## config.mk

```make
export PLATFORM = asap7
export DESIGN_NAME = serial_max_fsm
export DESIGN_NICKNAME = d
export VERILOG_FILES = /design/src/rtl/serial_max_fsm.sv
export SDC_FILE = /design/constraint.sdc
export NUM_CORES = 1
export LEC_CHECK = 0
export ABC_AREA = 1
export BUFFER_PORTS_ARGS = -buffer_cell BUFx2_ASAP7_75t_R
export CORE_AREA = 1.2 1.2 5.3 5.5
export CORNER = TC
export DETAILED_ROUTE_END_ITERATION = 10
export DIE_AREA = 0 0 6.5 6.7
export SYNTH_ARGS = -nofsm -noshare
export SYNTH_HDL_FRONTEND = slang
export SYNTH_SLANG_ARGS = --single-unit
export TNS_END_PERCENT = 30
```

## constraint.sdc

```tcl
# times in ps, capacitances in fF
create_clock -name clk -period 205 [get_ports clk]
set_clock_uncertainty 20 [all_clocks]
set_input_delay 41 -clock clk [delete_from_list [all_inputs] [get_ports clk]]
set_output_delay 41 -clock clk [all_outputs]
set_load 2 [all_outputs]
```

## src/rtl/serial_max_fsm.sv

```systemverilog
// serial_max_fsm: bit-serial unsigned comparator that streams max(A,B), MSB first
// Ports: clk, reset (sync, active-low), ai/bi serial operand bits,
//        [minsel when FSM_MIN_SEL_EN is defined: 1 selects min(A,B)],
//        out (Mealy output bit), debugstate (registered state: 00 EQ, 01 AGT, 10 BGT).
// Optional feature macro: FSM_MIN_SEL_EN
module serial_max_fsm (
  input  logic       clk,
  input  logic       reset,
  input  logic       ai,
  input  logic       bi,
`ifdef FSM_MIN_SEL_EN
  input  logic       minsel,
`endif
  output logic       out,
  output logic [1:0] debugstate
);
  typedef enum logic [1:0] {EQ = 2'b00, AGT = 2'b01, BGT = 2'b10, ILL = 2'b11} state_t;
  state_t state, next_state;
  logic max_bit;
  always_ff @(posedge clk) begin
    if (!reset) state <= EQ;
    else state <= next_state;
  end
  // The first differing bit decides the winner; AGT/BGT then hold until reset.
  always_comb begin
    next_state = state;
    next_state = (state == ILL) ? EQ :
                 (state == EQ && ai != bi) ? (ai ? AGT : BGT) : state;
  end
  // In EQ the larger operand is the one carrying a 1, so OR gives its bit.
  always_comb begin
    max_bit = (state == AGT) ? ai : (state == BGT) ? bi : (ai | bi);
  end
`ifdef FSM_MIN_SEL_EN
  logic min_bit;
  always_comb begin
    min_bit = (state == AGT) ? bi : (state == BGT) ? ai : (ai & bi);
    out = !reset ? 1'b0 : minsel ? min_bit : max_bit;
  end
`else
  always_comb begin
    out = !reset ? 1'b0 : max_bit;
  end
`endif
  assign debugstate = state;
endmodule

```

==> run metrics, run 1 <==
CP Launch Type flip-flop; Mapped Area 2.29 um2; Mapped Cells 17; cts bufs inserted 3; top cells by area, synth DFFHQNx1 25%, AOI21x1 15%, OAI21x1 15%; gp weighted congestion 0.452; synth unique cells 8; router iterations before antenna repair 1; pre-CTS setup slack 11.3 ps; # fillers 82; global-route wire length before repair about 75 um; GRT overflow 0; Max Cap Viol 0; vertical die dimension between 6 and 7 um; H-tree depth 1; hold_sp ai; clock sink count 2; Hold Slack 17.8 ps; final net count 34; highest ir drop seen on vdd 1460 uV; DP Wirelength 35.9 um; register bit total from synthesis 2; core footprint 16.4 um2; vias in the first global route 195; Arr. time, crit path 162 ps; Least-Margin Pin Slew 51.6 ps; Starting Density 14.0%; CP max FO 3; Util after Layout 24.1%; die area 43.6 um2; share of layout cells above drive strength 1 about three fifths; pin count of the biggest net entering global routing 4; Tot GR Track Use 1.67%; status complete, but fails checks; CP Capture Type primary output; Hold Crit Depth 3; ant diodes 0; total number of vias 182; Syn Nets 21; reg-to-reg endpoint debugstate[0]; HP Class input port to flip-flop; Max Fclk roughly 4500 MHz; post-route insts no fill 58; Synth Flop Type DFFHQNx1; min setup slack post-route -17.5 ps; DRC viols 0; synth-to-layout area growth 72.6%; crit path kind flip-flop to primary output; Top-Level Pins 7; clock tree buffer depth 2; commonest cells in the netlist 3 x AOI21x1, 3 x OAI21x1; reg2reg path depth 3; register-to-register path setup slack around 38 ps; DP Area 3.48 um2; CTS Hold Buffers Added 0; area leader, netlist DFFHQNx1; post-route cell area 3.95 um2; CTS Root Cell BUFx2; row count 15; violated checks negative setup slack; top-area cell type share of the netlist area around a quarter; DRT iter0 DRCs 0; Req. time, crit path ~140 ps; CTS tree built; fin. max-slew vios 0; dpl cells 53; fin crit period between 200 and 250 ps; Skew-Pair Late Insertion Delay around 32 ps; part of the cycle the worst path needs 109%; async set-reset flop share out of synthesis 0%; Wirelength per Cell 0.707 um; Worst R2R Start debugstate[0]; Final Hold Fails 0; Min-Delay Endpoint debugstate[0]; Die Wd 6.50 um; post-synthesis sequential area ratio 25.5%; Antenna Violating Nets Remaining 0; port buffer count 6; P_leak 3.00 nW; Via density 3.14; final WL 41 um; unrepaired setup endpoints after global routing yes; Rel. slew slack 83.9%; Mean Syn Cell Area 0.135 um2; Yosys warning count 1; max reg flops 2; Cell Pwr Density 12,100 mW/mm2; Setup-failing EPs final 3; clock slew at reported path FFs ~7 ps
==> area by class of cell <==
cell class	instances	area (um2)	share of cell area (%)
tap	30	0.875	22.1
sequential	2	0.583	14.8
inverter	3	0.219	5.54
multi-input combinational	10	1.20	30.3
clock buffer	3	0.219	5.54
timing repair buffer	10	0.860	21.8
==> metrics by stage <==
step,power [mW],TNS (ps)
floorplan,0.0233,0
global placement,0.0258,0
detailed placement,0.0258,0
CTS,0.0481,-35.1
global route,0.0503,-53.4
finish,0.0477,-31.9
==> critical path, stage by stage, from the launching register on <==
cell	delay, ps
DFFHQNx1	66
INVx4	13
OAI21x1	14
AOI21x1	14
BUFx3	21
==> worst max path at each step <==
stage | start | to | cells past startpoint
after detailed placement | debugstate[0] | out | 4
after global placement | debugstate[0] | out | 4
after global routing | debugstate[0] | out | 4
final | debugstate[1] | out | 4
after floorplan | debugstate[0] | out | 4
after CTS | debugstate[1] | out | 4
==> per-layer routing <==
| metal | GRT usage, % | wire, um | vias up |
|---|---|---|---|
| M4 | 2.62 | 11 | 3 |
| M5 | 1.23 | 1 | 0 |
| M1 | - | - | 76 |
| M6 | 0 | 0 | 0 |
| M7 | 0 | 0 | - |
| M3 | 1.60 | 11 | 14 |
| M2 | 3.23 | 17 | 89 |
==> repair_timing <==
action	in CTS	in global routing
setup endpoints to repair	1	3
gates cloned	0	0
gates resized for setup	3	1
setup buffers	2	0
pin swaps	1	0
==> cells by family (layout without fill, tap and decap cells) <==
group / after synthesis / after routing / synth area share, %
flip-flops: 2 / 2 / 25.5
AND/OR/NAND/NOR: 4 / 4 / 21.7
buffers and inverters: 5 / 16 / 22.3
AO/OA/AOI/OAI: 6 / 6 / 30.6
==> where the power goes <==
group          total, mW  switching (mW)  internal, mW
Clock             0.0203         0.00579        0.0146
Sequential        0.0141         0.00130        0.0128
Combinational     0.0133         0.00646       0.00682
==> cell usage in the layout (no fill, tap or decap) <==
master    count
AOI21x1       3
BUFx4f        1
NOR3x1        2
DFFHQNx1      2
INVx4         2
BUFx3         6
AND2x2        2
INVx1         1
OAI21x1       3
BUFx2         6
No activity file was read; power rests on OpenSTA's default activity.
==> run 2: changes to the inputs <==
--- a/config.mk
+++ b/config.mk
@@ -7,10 +7,10 @@
 export LEC_CHECK = 0
 export ABC_AREA = 1
 export BUFFER_PORTS_ARGS = -buffer_cell BUFx2_ASAP7_75t_R
-export CORE_AREA = 1.2 1.2 5.3 5.5
+export CORE_AREA = 1 1 5.1 5.3
 export CORNER = TC
 export DETAILED_ROUTE_END_ITERATION = 10
-export DIE_AREA = 0 0 6.5 6.7
+export DIE_AREA = 0 0 6.1 6.3
 export SYNTH_ARGS = -nofsm -noshare
 export SYNTH_HDL_FRONTEND = slang
 export SYNTH_SLANG_ARGS = --single-unit
==> constraint.sdc (replaced) <==
# times in ps, capacitances in fF
create_clock -name clk -period 200 [get_ports clk]
set_clock_uncertainty 20 [all_clocks]
set_input_delay 40 -clock clk [delete_from_list [all_inputs] [get_ports clk]]
set_output_delay 40 -clock clk [all_outputs]
set_load 2 [all_outputs]
==> run metrics, run 2 (synthesis results as in run 1) <==
max reg flops 2; Rel. slew slack 84.0%; Starting Density between 10 and 15%; vertical die dimension 6.30 um; HP Class input port to flip-flop; fin. max-slew vios 0; share of layout cells above drive strength 1 60.7%; highest ir drop seen on vdd 978 uV; DP Wirelength around 37 um; Comb power frac 27.4%; row count 15; ant diodes 0; Tot GR Track Use 1.60%; pre-CTS setup slack 12.4 ps; H-tree depth 1; most frequent cells in the layout 7 x BUFx3, 6 x BUFx2, 3 x OAI21x1, 3 x AOI21x1; Reg power frac 29.3%; CTS Root Cell BUFx2; gp weighted congestion 0.459; router iterations before antenna repair 1; violated checks negative setup slack; die area between 30 and 40 um2; CP Launch Type flip-flop; total number of vias 180; DRC viols 0; CP max FO 3; Final Hold Fails 0; CTS tree built; Via density 3.10; clock sink count 2; Top-Level Pins 7; wl on M2 18 um; Max Fclk 4550 MHz; Design Power 0.0492 mW; final WL 41 um; Die Wd 6.10 um; P_leak around 2.9 nW; port buffer count 6; M3 Routed Length 15 um; leading cell type in the layout, fill and taps excluded BUFx3; register-to-register path setup slack ~32 ps; clock tree buffer depth 2; fin crit period 220 ps; crit path kind flip-flop to primary output; Internal 0.0349 mW; M4 WL post-DR 4 um; status complete, but fails checks; GRT overflow 0; cts bufs inserted 3; net load switching power 0.0143 mW; Least-Margin Pin Slew a little over 50 ps; vias in the first global route 190; core footprint 16.4 um2; unrepaired setup endpoints after global routing yes; min setup slack post-route -20.0 ps; Crit-path slowest cell DFFHQNx1; synth-to-layout area growth 71.3%; Max Cap Viol 0; switching share of total power just under 30%; Setup-failing EPs final 3; Clock Power Share a little over two fifths; CP Capture Type primary output; final net count 34; Arr. time, crit path approximately 160 ps; pin count of the biggest net entering global routing 4; largest stage delay on the critical path approximately 67 ps; clock slew at reported path FFs 7 ps; Wirelength per Cell 0.707 um; Req. time, crit path 140 ps; setup TNS -42.2 ps; DRT iter0 DRCs 0; Util after Layout 23.9%; part of the cycle the worst path needs 110%; global-route wire length before repair 70 um; Skew-Pair Late Insertion Delay 33 ps; crit-path cells INVx4 -> OAI21x1 -> AOI21x1 -> BUFx3; Antenna Violating Nets Remaining 0; Cell Pwr Density 12,500 mW/mm2
[run 2: changes by cell type in the layout (fill, tap and decap cells not counted)]
cell    before  now
BUFx3        6    7
BUFx4f       1    0
[run 2: area by class of cell]
class	count	area (um2)
fill	91	12.5
multi-input combinational	10	1.20
tap	30	0.875
timing repair buffer	10	0.831
sequential	2	0.583
clock buffer	3	0.219
inverter	3	0.219
[run 2: stage by stage]
stage / instances / cell area, um2 / hold WS [ps]
global placement: 54 / 3.57 / 52.7
floorplan: 17 / 2.29 / 28.9
detailed placement: 54 / 3.57 / 52.8
global route: 58 / 3.92 / 18.1
finish: 58 / 3.92 / 17.8
CTS: 58 / 3.92 / 17.6
[run 2: timing repair]
action                     CTS  global route
setup buffers                1             0
gates resized for setup      3             0
setup endpoints to repair    2             3
pin swaps                    1             0
hold buffers                 0             0
[run 2: critical path: cells and delay by family (launching register included)]
family	cells	cell delay [ps]
AOI/OAI and AO/OA	2	27
buffers and inverters	2	32
DFF	1	67
[run 2: power by group through the flow]
stage	clock (mW)	combinational, mW	sequential [mW]
global placement	0	0.0125	0.0146
finish	0.0213	0.0135	0.0144
detailed placement	0	0.0125	0.0146
global route	0.0226	0.0141	0.0145
CTS	0.0216	0.0136	0.0144
floorplan	0	0.0102	0.0136
[run 2: layer usage]
layer  GRT usage [%]  up-vias  part of all wire [%]
M2              3.37       89                    44
M5              1.74        0                   9.8
M7                 0        -                     0
M1                 -       76                     -
M3              2.12       10                    37
M6                 0        0                     0
M4             0.917        5                   9.8
[run 2: final timing paths]
check | from | cells after the start | to
worst max-delay path | debugstate[1] | 4 | out
worst min-delay path | ai | 3 | debugstate[0]
worst max register to register | debugstate[1] | 3 | debugstate[1]
worst min register to register | debugstate[1] | 4 | debugstate[1]
